### src/rtl/lrf_pkg.sv
// Shared geometry and pipeline-alignment constants for the LRF fusion datapath.
package lrf_pkg;

   localparam int unsigned PIXELS_PER_BEAT = 16;
   localparam int unsigned IMAGE_DIM       = 64;
   localparam int unsigned N_FUSE_COUNT    = 4;
   localparam int unsigned SOBEL_DELAY     = 10;
   localparam int unsigned FUSED_DELAY     = 23;
   localparam int unsigned MAX_DELAY       = 30;

   localparam int unsigned BEATS      = IMAGE_DIM * IMAGE_DIM / PIXELS_PER_BEAT;
   localparam int unsigned FUSE_COUNT = 2 ** N_FUSE_COUNT;
   localparam int unsigned FRAMES     = 2 * FUSE_COUNT;
   localparam int unsigned BEAT_W     = $clog2(BEATS);
   localparam int unsigned FRAME_W    = $clog2(FRAMES);

endpackage

### src/rtl/lrf_step_delay.sv
// Step-enabled shift register; bit k holds the input as it was k+1 steps ago.
module lrf_step_delay #(
   parameter int unsigned DEPTH = 2
) (
   input  logic             clk_i,
   input  logic             rst_i,
   input  logic             step_i,
   input  logic             d_i,
   output logic [DEPTH-1:0] q_o
);

   logic [DEPTH-1:0] sr_q;
   logic [DEPTH-1:0] sr_d;

   always_comb begin
      sr_d    = sr_q << 1;
      sr_d[0] = d_i;
   end

   always_ff @(posedge clk_i or posedge rst_i) begin
      if (rst_i) begin
         sr_q <= '0;
      end else if (step_i) begin
         sr_q <= sr_d;
      end
   end

   assign q_o = sr_q;

endmodule

### src/rtl/lrf_fusion_sequencer.sv
// Control sequencer for the LRF fusion datapath: handshake, beat/frame position,
// pipeline-aligned buffer enables and the delayed output framing.
module lrf_fusion_sequencer
   import lrf_pkg::*;
(
   input  logic               s_axis_aclk,
   input  logic               s_axis_areset,
   input  logic               s_axis_tvalid,
   input  logic               s_axis_tlast,
   output logic               s_axis_tready,
   input  logic               m_axis_tready,
   output logic               m_axis_tvalid,
   output logic               m_axis_tlast,
   output logic               step,
   output logic [FRAME_W-1:0] frame_cnt,
   output logic [BEAT_W-1:0]  beat_cnt,
   output logic               fused_src_sel,
   output logic               avg_first,
   output logic               avg_add,
   output logic               avg_en_a,
   output logic               avg_en_b,
   output logic               avg_out_sel,
   output logic               fused_rd_en,
   output logic               fused_wr_en,
   output logic               store_sel,
   output logic [MAX_DELAY-1:0] stage_ok,
   output logic               frame_err
);

   if (FUSED_DELAY >= BEATS || FUSED_DELAY == 0 || SOBEL_DELAY == 0 ||
       SOBEL_DELAY > MAX_DELAY) begin : g_bad_params
      $error("lrf_fusion_sequencer: illegal delay parameters");
   end

   logic [BEAT_W-1:0]  beat_cnt_q,  beat_cnt_d;
   logic [FRAME_W-1:0] frame_cnt_q, frame_cnt_d;
   logic frame_err_q,   frame_err_d;
   logic avg_add_q,     avg_add_d;
   logic avg_first_q,   avg_first_d;
   logic avg_out_sel_q, avg_out_sel_d;
   logic avg_next_q,    avg_next_d;
   logic fused_rd_q,    fused_rd_d;
   logic fused_wr_q,    fused_wr_d;
   logic store_sel_q,   store_sel_d;
   logic out_active_q,  out_active_d;

   logic step_c;
   logic sobel_evt, fused_evt, last_beat, last_frame, frame0;
   logic avg_cur;
   logic [FUSED_DELAY-1:0] last_dly;
   logic unused_last_dly;

   assign step_c     = s_axis_tvalid & m_axis_tready;
   assign sobel_evt  = step_c && (beat_cnt_q == BEAT_W'(SOBEL_DELAY - 1));
   assign fused_evt  = step_c && (beat_cnt_q == BEAT_W'(FUSED_DELAY - 1));
   assign last_beat  = (beat_cnt_q == BEAT_W'(BEATS - 1));
   assign last_frame = (frame_cnt_q == FRAME_W'(FRAMES - 1));
   assign frame0     = (frame_cnt_q == '0);

   // Next-state; events all look at the pre-update frame count.
   always_comb begin
      beat_cnt_d    = beat_cnt_q;
      frame_cnt_d   = frame_cnt_q;
      frame_err_d   = frame_err_q;
      avg_add_d     = avg_add_q;
      avg_first_d   = avg_first_q;
      avg_out_sel_d = avg_out_sel_q;
      avg_next_d    = avg_next_q;
      fused_rd_d    = fused_rd_q;
      fused_wr_d    = fused_wr_q;
      store_sel_d   = store_sel_q;
      out_active_d  = out_active_q;

      if (step_c) begin
         if (s_axis_tlast) begin
            beat_cnt_d  = '0;
            frame_cnt_d = last_frame ? '0 : frame_cnt_q + FRAME_W'(1);
            if (!last_beat) begin
               frame_err_d = 1'b1;
            end
         end else begin
            beat_cnt_d = last_beat ? '0 : beat_cnt_q + BEAT_W'(1);
         end
      end

      if (sobel_evt) begin
         avg_add_d   = ~avg_add_q;
         avg_first_d = frame0;
         if (frame0) begin
            avg_out_sel_d = ~avg_out_sel_q;
            avg_next_d    = 1'b1;
         end
         if (frame_cnt_q == FRAME_W'(2)) begin
            avg_next_d = 1'b0;
         end
      end

      if (fused_evt) begin
         fused_rd_d   = 1'b1;
         fused_wr_d   = 1'b1;
         store_sel_d  = (frame_cnt_q < FRAME_W'(2));
         out_active_d = last_frame;
      end
   end

   always_ff @(posedge s_axis_aclk or posedge s_axis_areset) begin
      if (s_axis_areset) begin
         beat_cnt_q    <= '0;
         frame_cnt_q   <= '0;
         frame_err_q   <= 1'b0;
         avg_add_q     <= 1'b0;
         avg_first_q   <= 1'b1;
         avg_out_sel_q <= 1'b0;
         avg_next_q    <= 1'b1;
         fused_rd_q    <= 1'b0;
         fused_wr_q    <= 1'b0;
         store_sel_q   <= 1'b0;
         out_active_q  <= 1'b0;
      end else begin
         beat_cnt_q    <= beat_cnt_d;
         frame_cnt_q   <= frame_cnt_d;
         frame_err_q   <= frame_err_d;
         avg_add_q     <= avg_add_d;
         avg_first_q   <= avg_first_d;
         avg_out_sel_q <= avg_out_sel_d;
         avg_next_q    <= avg_next_d;
         fused_rd_q    <= fused_rd_d;
         fused_wr_q    <= fused_wr_d;
         store_sel_q   <= store_sel_d;
         out_active_q  <= out_active_d;
      end
   end

   lrf_step_delay #(.DEPTH(FUSED_DELAY)) u_tlast_dly (
      .clk_i  (s_axis_aclk),
      .rst_i  (s_axis_areset),
      .step_i (step_c),
      .d_i    (s_axis_tlast),
      .q_o    (last_dly)
   );

   lrf_step_delay #(.DEPTH(MAX_DELAY)) u_stage_ok (
      .clk_i  (s_axis_aclk),
      .rst_i  (s_axis_areset),
      .step_i (step_c),
      .d_i    (1'b1),
      .q_o    (stage_ok)
   );

   // Only the final tap of the tlast delay feeds the output.
   assign unused_last_dly = ^last_dly[FUSED_DELAY-2:0];

   assign avg_cur = step_c & stage_ok[SOBEL_DELAY-1];

   assign s_axis_tready = m_axis_tready;
   assign step          = step_c;
   assign frame_cnt     = frame_cnt_q;
   assign beat_cnt      = beat_cnt_q;
   assign frame_err     = frame_err_q;
   assign avg_add       = avg_add_q;
   assign avg_first     = avg_first_q;
   assign avg_out_sel   = avg_out_sel_q;
   assign avg_en_a      = avg_out_sel_q ? avg_cur : (avg_cur & avg_next_q);
   assign avg_en_b      = avg_out_sel_q ? (avg_cur & avg_next_q) : avg_cur;
   assign fused_rd_en   = fused_rd_q & step_c;
   assign fused_wr_en   = fused_wr_q & step_c;
   assign store_sel     = store_sel_q;
   assign fused_src_sel = frame0;
   assign m_axis_tvalid = step_c & out_active_q;
   assign m_axis_tlast  = last_dly[FUSED_DELAY-1] & out_active_q;

endmodule
### config.mk
export PLATFORM = asap7
export DESIGN_NAME = lrf_fusion_sequencer
export DESIGN_NICKNAME = d
export VERILOG_FILES = /design/src/rtl/lrf_pkg.sv /design/src/rtl/lrf_step_delay.sv /design/src/rtl/lrf_fusion_sequencer.sv
export SDC_FILE = /design/constraint.sdc
export NUM_CORES = 1
export LEC_CHECK = 0
export ABC_AREA = 1
export ABC_CLOCK_PERIOD_IN_PS = 607
export BUFFER_PORTS_ARGS = -buffer_cell BUFx2_ASAP7_75t_R
export CAP_MARGIN = 5
export CORE_MARGIN = 2
export CORE_UTILIZATION = 40
export CORNER = WC
export DETAILED_ROUTE_END_ITERATION = 16
export PLACE_DENSITY_LB_ADDON = 0.1
export SYNTH_ARGS = -nofsm -noshare
export SYNTH_HDL_FRONTEND = slang
export SYNTH_SLANG_ARGS = --single-unit
### constraint.sdc
# times in ps, capacitances in fF
create_clock -name s_axis_aclk -period 607 [get_ports s_axis_aclk]
set_input_delay 30.35 -clock s_axis_aclk [delete_from_list [all_inputs] [get_ports s_axis_aclk]]
set_output_delay 30.35 -clock s_axis_aclk [all_outputs]
set_load 3 [all_outputs]
; ---- Word-level counts from Yosys, hierarchy flattened
; Index checks and enable logic that the tools add are counted.
[totals]
register_bits = 74
elab_cells = 44
input_bits = 5
[op_classes]
eq_ne = 5
magnitude_cmp = 1
n_addsub = 2
n_reduce_logical = 8
bitwise = 9
mux = 7
[ops]
columns = cell, count
row1 = 8-bit 2-to-1 mux, 2
row2 = 8-bit by 1-bit adder with 8-bit output (second input constant), 1
row3 = 8-bit by 4-bit equality test with 1-bit output (second input constant), 1
row4 = 8-bit by 5-bit equality test with 1-bit output (second input constant), 1
row5 = 8-bit equality test (second input constant), 1
row6 = 1-bit AND, 6
row7 = 2-bit AND reduction, 3
row8 = 5-bit by 1-bit adder with 5-bit output (second input constant), 1
row9 = 5-bit by 2-bit equality test with 1-bit output (second input constant), 1
row10 = 5-bit equality test (second input constant), 1
row11 = 5-bit zero test, 1
row12 = 5-bit by 2-bit < comparator with 1-bit output (second input constant), 1
row13 = 5-bit 2-to-1 mux, 1
row14 = 1-bit 2-to-1 mux, 4
row15 = 1-bit NOT, 3
row16 = 3-bit AND reduction, 1
row17 = 1-bit logical AND, 2
row18 = 2-bit nonzero test, 1

; ---- Depth between registers and ports, before layout
; Gate-level depths: netlist (run 1).
[depth]
depth_word = 4
mapped_depth = 7
mapped_depth_nobuf = 7

; ---- Cells and area by module
; From an unflattened synthesis (run 1), not the netlist that was laid out.
[unflattened]
hier_cells = 413
area_unflattened_um2 = 61.294
[modules_own_cells]
columns = mod, area_per_inst_um2, cells_per_inst, n_inst
row1 = lrf_step_delay (u_stage_ok), 23.022, 159, 1
row2 = lrf_step_delay (u_tlast_dly), 19.960, 122, 1
row3 = lrf_fusion_sequencer, 18.312, 132, 1

; ---- Worst setup path before layout (run 1)
; Ideal clock, no wire load.
[synth_path]
path_type = register -> register
from = reg beat_cnt_q[1] (netlist: beat_cnt[1])
to = reg avg_first_q (netlist: avg_first)
setup_slack_ps = 269.6
stages_incl_launch_ff = 8
arrival_time_ps = 303.1
path_buffers = 0
cell_sequence = DFFASRHQNx1 -> INVx4 -> NOR2x2 -> NAND2x2 -> NOR2x1 -> NAND2x1 -> AND2x2 -> AO21x2
[synth_between]
elab_chain_len = 2
[synth_lines]
columns = item, line_no
row1 = "start, declared", lrf_fusion_sequencer.sv:35  ; logic [BEAT_W-1:0] beat_cnt_q, beat_cnt_d;
row2 = "start signal, assigned", lrf_fusion_sequencer.sv:120  ; beat_cnt_q <= beat_cnt_d;
row3 = 8-bit by 4-bit equality test with 1-bit output, lrf_fusion_sequencer.sv:54  ; assign sobel_evt = step_c && (beat_cnt_q == BEAT_W'(SOBEL_DELAY - 1));
row4 = 1-bit logical AND, lrf_fusion_sequencer.sv:54
row5 = "end signal, assigned", lrf_fusion_sequencer.sv:124  ; avg_first_q <= avg_first_d;
row6 = "end, declared", lrf_fusion_sequencer.sv:39  ; logic avg_first_q, avg_first_d;
; No other way between the ends.
; A chain may end at the register's enable or synchronous reset.

; ---- Worst setup path after layout (run 1)
[layout_path]
from = reg frame_cnt_q[3] (netlist: frame_cnt[3])
to = out fused_src_sel
[layout_between]
elab_chain_len = 1
[layout_lines]
columns = item, line_no
row1 = "start, declared", lrf_fusion_sequencer.sv:36  ; logic [FRAME_W-1:0] frame_cnt_q, frame_cnt_d;
row2 = "start signal, assigned", lrf_fusion_sequencer.sv:121  ; frame_cnt_q <= frame_cnt_d;
row3 = 5-bit zero test, lrf_fusion_sequencer.sv:58  ; assign frame0 = (frame_cnt_q == '0);
row4 = "end, declared", lrf_fusion_sequencer.sv:17  ; output logic fused_src_sel,
; No other way between the ends.

==> results_dict.tcl, run 1 <==
set metrics [dict create \
    drcViolationCount 0 \
    r2r_cells 7 \
    outcome "completed" \
    ys_top_cells_by_count "DFFASRHQNx1, INVx1, NOR2x1" \
    utilization_pct 49.9 \
    vias 3241 \
    grt_pass1_wl_mm 1.53 \
    rows 41 \
    wl_per_cell_um 1.65 \
    r2r_slack_ps 251 \
    nNetsFinal 483 \
    p_leak_uw 0.590 \
    dieHeight_um 15.2 \
    hp-class "in -> reg" \
    rsz0062_at_grt "no" \
    syn-mean-instance-area_um2 0.147 \
    grt_pass1_vias 3039 \
    setup_tns_ps 0 \
    grt_max_degree 44 \
    critPathRequiredTime_ps 577 \
    dr.pass1.iters 4 \
    layout_setup_ws_ps 195 \
    cp.depth 4 \
    grt_remaining_overflow 0 \
    power_switching_uw 111 \
    dp_slack_ps 195 \
    p_clk_share_pct 26.8 \
    crit_fanout 5 \
    powerDensity_mw_per_mm2 5110 \
    cts_buffers 9 \
    postRouteAntennaNets 0 \
    finClkSkew_ps 5.92 \
    cts_setup_buffers 0 \
    r2r-start "beat_cnt[1]$_DFFE_PP0P_" \
    critPathKind "reg -> out" \
    cp-endpoint "fused_src_sel" \
    path_cells "AND2x2 -> NAND3x1 -> NOR2x1 -> BUFx2" \
    drv_cap 0 \
    syn_area_um2 50.4 \
    synth.most_common_cell "DFFASRHQNx1" \
    cp_data_arrival_time_ps 382 \
    cts_sinks 74 \
    coreArea_um2 124 \
    nFillCells 683 \
    tightest_slew_ps 208 \
    finalHoldViolCount 0 \
    critical_path.top_delay_family "flip-flops" \
    fin_crit_sh_pct 67.9 \
    finalCriticalPeriod_ps 412 \
    slew_headroom_pct 34.9 \
    seq_power_share_pct 43.3 \
    yosys.cell_types.count 28 \
    max_freq_ghz 2.42 \
    drv_slew 0 \
    switching_share_pct 35.2 \
    wl_m3_um 452 \
    ctsResizeCount 0 \
    setup_violations 0 \
    cts-root-buf "BUFx4" \
    crit_buf_inv 1 \
    cp-end-kind "primary output" \
    cts_tree "done" \
    drt_iter0_drc 153 \
    vias_per_cell 5.74 \
    diodes 0 \
    top_layer "M5" \
    dp.final_hpwl_um 667 \
    ys_ff_latch 74 \
    io_buffers 61 \
    r2r-end "avg_first$_DFFE_PP1P_" \
    wl_m4_um 69 \
    seq_area_frac_synth_pct 55.6 \
    cts.clk_slew.worst_paths_ps 35 \
    cp-startpoint "frame_cnt[3]$_DFFE_PP0P_" \
    drive_gt1_share_pct 25.1 \
    critical_path.max_stage_delay_ps 123 \
    irDropWorstVdd_uv 2950 \
    worstHoldStart "s_axis_tvalid" \
    area_growth_pct 22.3 \
    io_pins 62 \
    async_flop_share_pct 100 \
    syn_inst 344 \
    ys_warn_count 1 \
    die-area_um2 232 \
    ys.flop_type "DFFASRHQNx1" \
    grt_use_total_pct 5.13 \
    insertion_delay_ps 91 \
    htree_levels 3 \
    comb_power_share_pct 29.9 \
    gp_congestion 0.532 \
    wl_um 935 \
    synth_area_leaders "DFFASRHQNx1, NOR2x1, AO21x1, INVx1, NAND2x1" \
    die_w_um 15.2 \
    p_int_uw 204 \
    crit_path_start_kind "flop" \
    synth_largest_area_cell "DFFASRHQNx1" \
    synthDominantCellAreaShare_pct 55.6 \
    start_util_pct 40.8 \
    cts_max_path_buffers 2 \
    worst_path_max_delay_cell "DFFASRHQNx1" \
    wl_m2_um 369 \
]
worst reg2reg max path: stages (launching register included):
cell and delay [ps]:
DFFASRHQNx1 121, INVx4 27, NOR2x2 25, NAND2x2 27, NOR2x1 30, NAND2x1 38
AND2x2 40, AO21x2 23
registers in the layout, indices dropped and copies added (netlist names):
register         cells
avg_add              1
fused_wr_q           1
u_stage_ok.q_o      30
avg_out_sel          1
beat_cnt             8
u_tlast_dly.q_o     23
store_sel            1
avg_first            1
avg_next_q           1
frame_cnt            5
out_active_q         1
frame_err            1
area by class of cell:
cell class | count | area (µm²) | area share, %
clock buffers | 14 | 1.85 | 3.00
clock inverters | 2 | 0.175 | 0.283
inverters | 68 | 3.12 | 5.06
multi-input cells | 185 | 18.0 | 29.1
flip-flops and latches | 74 | 28.1 | 45.5
well taps | 82 | 2.39 | 3.87
tie cells | 74 | 3.24 | 5.24
repair buffers | 66 | 4.91 | 7.96
worst min-delay path by stage:
stage                     slack, ps  cells after the start                             end
final                             5                      3  u_tlast_dly.q_o[0]$_DFFE_PP0P_
after global routing              3                      3  u_tlast_dly.q_o[0]$_DFFE_PP0P_
after CTS                         1                      3  u_tlast_dly.q_o[0]$_DFFE_PP0P_
after detailed placement         86                      1           frame_err$_DFFE_PP0P_
after floorplan                  67                      3         beat_cnt[1]$_DFFE_PP0P_
after global placement           82                      1           frame_err$_DFFE_PP0P_
power by group through the flow:
stage	Clock, µW	Sequential (µW)	Combinational (µW)
floorplan	0	134	76.0
detailed placement	0	139	95.2
global placement	0	139	95.0
CTS	86.5	137	95.9
global route	90.3	138	101
finish	84.4	137	94.5
placed cells by master, fill, tap and decap left out:
| cell type | netlist | final |
|---|---|---|
| TIEHIx1 | 1 | 74 |
| NOR2x2 | 2 | 2 |
| AND2x4 | 1 | 1 |
| OR4x1 | 2 | 2 |
| AND2x2 | 4 | 4 |
| BUFx6f | 0 | 1 |
| NOR3x1 | 1 | 1 |
| INVx2 | 5 | 5 |
| XOR2x2 | 5 | 5 |
| BUFx8 | 0 | 3 |
| BUFx4 | 0 | 9 |
| AND4x1 | 4 | 4 |
| NAND2x1 | 22 | 22 |
| NAND2x2 | 3 | 3 |
| OA21x2 | 15 | 15 |
| INVx1 | 62 | 61 |
| OAI21x1 | 5 | 5 |
| AO21x2 | 1 | 1 |
| DFFASRHQNx1 | 74 | 74 |
| OR2x2 | 1 | 1 |
| BUFx10 | 0 | 2 |
| AND3x1 | 4 | 4 |
| BUFx3 | 2 | 2 |
| NOR2x1 | 54 | 54 |
| OR3x1 | 1 | 1 |
| BUFx2 | 12 | 63 |
| XOR2x1 | 1 | 1 |
| INVx4 | 1 | 3 |
| AO21x1 | 51 | 51 |
| NAND3x1 | 5 | 5 |
| INVx3 | 0 | 1 |
| AOI21x1 | 3 | 3 |
metrics by stage:
stage               instance area [µm²]  power [µW]  hold slack [ps]  instances
finish                             61.7         315             5.09        565
global route                       61.7         329             2.73        565
CTS                                61.7         319             1.05        565
detailed placement                 59.5         234             85.8        547
global placement                   59.5         234             82.4        547
floorplan                          53.6         210             66.5        417
logic make-up after synthesis:
group | Yosys count | share of synthesized area [%]
compound gates | 75 | 13.9
simple gates | 104 | 19.8
other cells | 1 | 0.0867
xor+xnor | 6 | 1.94
buf+inv | 84 | 8.67
flops | 74 | 55.6
per-layer routing:
layer	up-vias	global-route usage (%)
M1	1240	-
M2	1799	11.1
M3	148	9.95
M4	54	1.96
M5	0	2.30
M6	0	0
M7	-	0
repair_timing:
item | CTS | global route
hold buffers | 2 | 0
endpoints found under the hold margin | 41 | 0
endpoints found under the setup margin | 0 | 0
(Power assumes the default switching activity.)
==> run 2: changes to the inputs <==
--- a/config.mk
+++ b/config.mk
@@ -6,7 +6,7 @@
 export NUM_CORES = 1
 export LEC_CHECK = 0
 export ABC_AREA = 1
-export ABC_CLOCK_PERIOD_IN_PS = 607
+export ABC_CLOCK_PERIOD_IN_PS = 350
 export BUFFER_PORTS_ARGS = -buffer_cell BUFx2_ASAP7_75t_R
 export CAP_MARGIN = 5
 export CORE_MARGIN = 2
==> constraint.sdc (replaced) <==
# times in ps, capacitances in fF
create_clock -name s_axis_aclk -period 350 [get_ports s_axis_aclk]
set_input_delay 17.5 -clock s_axis_aclk [delete_from_list [all_inputs] [get_ports s_axis_aclk]]
set_output_delay 17.5 -clock s_axis_aclk [all_outputs]
set_load 3 [all_outputs]
==> run 2 against run 1 <==
Effect of this change:
- non-clock buffer count is 25 higher
- first-iteration DRC count down 44%
- clock skew shrank 0.069 ps
- final area is 3.6% higher
- critical path depth did not move
- critical path type unchanged
- highest routed layer unchanged
==> results_dict.tcl, run 2 (synthesized netlist as in run 1, its figures left out) <==
set metrics [dict create \
    outcome "completed" \
    ff_latch_area_um2 28.1 \
    rows 41 \
    drive_gt1_share_pct 28.9 \
    largest_reg_flops 30 \
    cts_buffers 9 \
    io_buffers 61 \
    drt_iter0_drc 85 \
    io_pins 62 \
    final_common_cell "BUFx2" \
    insertion_delay_ps 92 \
    powerDensity_mw_per_mm2 8830 \
    hold_end "beat_cnt[0]$_DFFE_PP0P_" \
    crit_path_start_kind "flop" \
    grt_remaining_overflow 0 \
    finClkSkew_ps 5.85 \
    dr.pass1.iters 3 \
    nFillCells 681 \
    nNetsFinal 508 \
    worstHoldStart "s_axis_tlast" \
    r2r-start "beat_cnt[1]$_DFFE_PP0P_" \
    max_freq_ghz 2.94 \
    grt_max_degree 40 \
    grt_pass1_vias 3084 \
    cts_sinks 74 \
    cp_data_arrival_time_ps 323 \
    critical_path.max_stage_delay_ps 99 \
    crit_fanout 2 \
    critPathKind "reg -> out" \
    cts_max_path_buffers 2 \
    irDropWorstVdd_uv 5210 \
    place_inst 554 \
    r2r_cells 6 \
    diodes 0 \
    grt_use_total_pct 5.14 \
    finalInstanceArea_um2 63.9 \
    multi_input_area_um2 18.1 \
    vias 3302 \
    htree_levels 3 \
    setup_violations 0 \
    tightest_slew_ps 130 \
    fin_cells 590 \
    mostFrequentLayoutCells "BUFx2, DFFASRHQNx1, TIEHIx1" \
    cp-end-kind "primary output" \
    start_util_pct 40.8 \
    whs_ps 8.03 \
    gp_congestion 0.531 \
    finalCriticalPeriod_ps 341 \
    r2r_slack_ps 14 \
    wl_m2_um 363 \
    p_leak_uw 0.626 \
    critPathRequiredTime_ps 333 \
    hp-class "in -> reg" \
    slew_headroom_pct 59.4 \
    area_growth_pct 26.7 \
    die-area_um2 232 \
    drv_cap 0 \
    drv_slew 0 \
    wl_m3_um 466 \
    wl_per_cell_um 1.60 \
    coreArea_um2 124 \
    r2r-end "beat_cnt[2]$_DFFE_PP0P_" \
    grt_pass1_wl_mm 1.51 \
    finalHoldViolCount 0 \
    dp.final_hpwl_um 673 \
    drcViolationCount 0 \
    dieHeight_um 15.2 \
    top_layer "M5" \
    postRouteAntennaNets 0 \
    hold_path_depth 5 \
    cts_tree "done" \
    fin_crit_sh_pct 97.3 \
    cts.clk_slew.worst_paths_ps 35 \
    die_w_um 15.2 \
    path_cells "AND2x2 -> NAND3x2 -> NOR2x1 -> BUFx3" \
    power_uw 565 \
    worst_path_max_delay_cell "DFFASRHQNx1" \
    setup_tns_ps 0 \
    vias_per_cell 5.60 \
    wl_um 945 \
    rsz0062_at_grt "yes" \
    wl_m4_um 70 \
    cts-root-buf "BUFx4" \
    post_dp_cell_area_um2 60.3 \
]
[run 2: cell types whose count changed in the layout (fill, tap and decap cells not counted)]
cell     before  now
BUFx2        63   81
BUFx3         2    6
BUFx6f        1    4
BUFx10        2    1
BUFx8         3    4
INVx4         3    2
INVx5         0    1
NAND3x1       5    4
NAND3x2       0    1
[run 2: layout make-up]
type	instances	area share, %
sequential	74	43.9
multi-input combinational	185	28.3
timing repair buffer	91	11.0
tie	74	5.06
inverter	68	4.88
tap	82	3.74
clock buffer	14	2.85
clock inverter	2	0.296
[run 2: stage by stage]
stage / worst slack [ps] / util (%)
floorplan: 12.6 / -
global placement: 18.0 / 48.7
detailed placement: 12.2 / 48.7
CTS: 1.61 / 51.3
global route: -7.13 / 51.7
finish: 9.32 / 51.7
[run 2: power by group]
part           internal, µW  switching, µW  total, µW  leakage [µW]
clock network          78.0           68.1        146        0.0355
logic                  83.6            104        188         0.425
registers               204           26.4        230         0.165
[run 2: worst max path at each step]
stage                              from                       to  slack (ps)
3_5_place_dp    beat_cnt[1]$_DFFE_PP0P_  beat_cnt[2]$_DFFE_PP0P_          12
2_1_floorplan   beat_cnt[1]$_DFFE_PP0P_    avg_first$_DFFE_PP1P_          13
3_3_place_gp    beat_cnt[1]$_DFFE_PP0P_  beat_cnt[3]$_DFFE_PP0P_          18
4_1_cts        frame_cnt[2]$_DFFE_PP0P_            fused_src_sel           2
6_report       frame_cnt[2]$_DFFE_PP0P_            fused_src_sel           9
5_1_grt        frame_cnt[2]$_DFFE_PP0P_            fused_src_sel          -7
[run 2: critical path, delay by kind of cell, from the launching register on]
family                 cells  cell delay (ps)
AND/OR/NAND/NOR            3               95
buffers and inverters      1               37
flip-flops                 1               99
[run 2: routing by layer]
| layer | track usage [%] | vias to the layer above |
|---|---|---|
| M1 | - | 1290 |
| M2 | 10.6 | 1837 |
| M3 | 10.1 | 123 |
| M4 | 2.22 | 52 |
| M5 | 2.40 | 0 |
| M6 | 0 | 0 |
| M7 | 0 | - |
[run 2: repair_timing]
action / 4_1_cts / 5_1_grt
gates resized for setup: 3 / 1
pin swaps: 2 / 4
hold endpoints to repair: 23 / 0
hold buffers: 9 / 0
endpoints found under the setup margin: 1 / 6
setup buffers: 6 / 5
==> run 3: changes to the inputs <==
--- a/config.mk
+++ b/config.mk
@@ -9,6 +9,8 @@
 export ABC_CLOCK_PERIOD_IN_PS = 350
 export BUFFER_PORTS_ARGS = -buffer_cell BUFx2_ASAP7_75t_R
 export CAP_MARGIN = 5
+export CELL_PAD_IN_SITES_DETAIL_PLACEMENT = 1
+export CELL_PAD_IN_SITES_GLOBAL_PLACEMENT = 1
 export CORE_MARGIN = 2
 export CORE_UTILIZATION = 40
 export CORNER = WC
==> constraint.sdc (replaced) <==
# times in ps, capacitances in fF
create_clock -name s_axis_aclk -period 350 [get_ports s_axis_aclk]
set_input_delay 70 -clock s_axis_aclk [delete_from_list [all_inputs] [get_ports s_axis_aclk]]
set_output_delay 70 -clock s_axis_aclk [all_outputs]
set_load 3 [all_outputs]
==> run 3 against run 2 <==
Effect of this change:
- the flow now finishes with violations (negative setup slack)
- sequential cell count is the same
- worst setup slack worse by 51 ps
- sequential power barely moved
- final area rose by 5.2%
- non-clock buffer count up 34
- critical path type unchanged
- largest cell class unchanged
==> results_dict.tcl, run 3 (synthesized netlist as in run 1, its figures left out) <==
set metrics [dict create \
    r2r_slack_ps 2 \
    dp.final_hpwl_um 771 \
    critPathKind "reg -> out" \
    irDropWorstVdd_uv 4230 \
    cp_data_arrival_time_ps 321 \
    finClkSkew_ps 6.32 \
    crit_path_start_kind "flop" \
    setup_violations 6 \
    fin_crit_sh_pct 112 \
    power_switching_uw 210 \
    cts_tree "done" \
    hp-class "in -> async" \
    critPathRequiredTime_ps 280 \
    path_cells "AND2x2 -> NAND3x1 -> NOR2x1 -> BUFx3" \
    vias 3545 \
    insertion_delay_ps 92 \
    crit_buf_inv 1 \
    switching_share_pct 35.4 \
    final_common_cell "BUFx2" \
    power_uw 594 \
    critical_path.max_stage_delay_ps 97 \
    drt_iter0_drc 82 \
    wl_mm 1.06 \
    vias_per_cell 5.68 \
    nNetsFinal 542 \
    setup_tns_ps -143 \
    drv_slew 0 \
    outcome "finished with violations" \
    drive_gt1_share_pct 34.9 \
    cts.clk_slew.worst_paths_ps 37 \
    grt_remaining_overflow 0 \
    ff_latch_area_um2 28.1 \
    largest_reg_flops 30 \
    critical_path.top_delay_family "flip-flops" \
    die-area_um2 232 \
    rsz0062_at_grt "yes" \
    io_buffers 61 \
    htree_levels 3 \
    mostFrequentLayoutCells "BUFx2, DFFASRHQNx1, TIEHIx1" \
    drcViolationCount 0 \
    place_inst 562 \
    worst_path_max_delay_cell "DFFASRHQNx1" \
    fin_cells 624 \
    p_int_uw 383 \
    violations "negative setup slack" \
    coreArea_um2 124 \
    rows 41 \
    diodes 0 \
    cts-root-buf "BUFx4" \
    cp-end-kind "primary output" \
    crit_fanout 2 \
    seq_power_share_pct 38.6 \
    finalHoldViolCount 0 \
    grt_use_total_pct 5.59 \
    start_util_pct 40.8 \
    comb_power_share_pct 38.9 \
    powerDensity_mw_per_mm2 8830 \
    utilization_pct 54.3 \
    nFillCells 918 \
    wl_per_cell_um 1.70 \
    area_growth_pct 33.3 \
    multi_input_area_um2 18.0 \
    tightest_slew_ps 150 \
    postRouteAntennaNets 0 \
    p_leak_uw 0.724 \
    layout_setup_ws_ps -41.3 \
    dieHeight_um 15.2 \
    cts_max_path_buffers 2 \
    grt_pass1_wl_mm 1.66 \
    whs_ps 23.0 \
    drv_cap 0 \
    gp_congestion 0.528 \
    grt_max_degree 59 \
    finalCriticalPeriod_ps 391 \
    max_freq_ghz 2.56 \
    cts_sinks 74 \
    cts_buffers 9 \
    io_pins 62 \
    dr.pass1.iters 4 \
    slew_headroom_pct 53.1 \
    die_w_um 15.2 \
    grt_pass1_vias 3392 \
    p_clk_share_pct 22.5 \
]
run 3: cell count changes in the layout (fill, tap and decap cells not counted), sizes merged:
cell / delta
BUF: +33
INV: +1
run 3: power by group through the flow:
stage               Clock (µW)  Sequential, µW  Combinational (µW)
floorplan                    0             232                 132
global placement             0             237                 176
detailed placement           0             237                 178
CTS                        136             230                 206
global route               142             231                 244
finish                     134             229                 231
run 3: final timing paths:
path,from,to,depth (start not counted)
worst max register to register,beat_cnt[3]$_DFFE_PP0P_,avg_out_sel$_DFFE_PP0P_,8
worst max-delay path,frame_cnt[2]$_DFFE_PP0P_,fused_src_sel,4
max in group asynchronous,s_axis_areset,u_tlast_dly.q_o[9]$_DFFE_PP0P_,4
min in group s_axis_aclk,s_axis_tlast,beat_cnt[0]$_DFFE_PP0P_,4
worst min register to register,frame_err$_DFFE_PP0P_,frame_err$_DFFE_PP0P_,1
worst min-delay path,s_axis_areset,u_stage_ok.q_o[14]$_DFFE_PP0P_,3
run 3: area by class of cell:
type	count	share of cell area, %
Sequential cell	74	41.7
Tie cell	74	4.81
Inverter	68	4.94
Tap cell	82	3.56
Timing Repair Buffer	125	15.5
Clock inverter	3	0.369
Multi-Input combinational cell	185	26.8
Clock buffer	13	2.30
run 3: metrics by stage:
step           cell area [µm²]  setup slack, ps
6_report                  67.2            -41.3
5_1_grt                   67.2            -53.9
4_1_cts                   64.7            -40.6
3_5_place_dp              60.8             11.0
3_3_place_gp              60.8             21.0
2_1_floorplan             53.7             1.97
run 3: routing by layer:
metal | global-route usage [%] | vias to the layer above | wire length [µm]
M3 | 11.4 | 150 | 541
M4 | 2.66 | 49 | 84
M1 | - | 1358 | -
M2 | 11.3 | 1988 | 397
M7 | 0 | - | 0
M6 | 0 | 0 | 0
M5 | 2.14 | 0 | 40
run 3: worst reg2reg max path: stages, from the launching register on:
cell and delay, ps:
DFFASRHQNx1 120, INVx2 29, BUFx3 33, NAND2x1 15, NOR2x1 33, INVx1 25, NOR3x1 27, NAND3x1 18
NAND2x1 17
run 3: timing repair:
action | 4_1_cts | 5_1_grt
hold buffers | 1 | 0
cloned | 0 | 0
gates resized for setup | 25 | 25
setup buffers | 21 | 26
hold endpoints to repair | 8 | 0
endpoints found under the setup margin | 14 | 31
pin swaps | 2 | 6
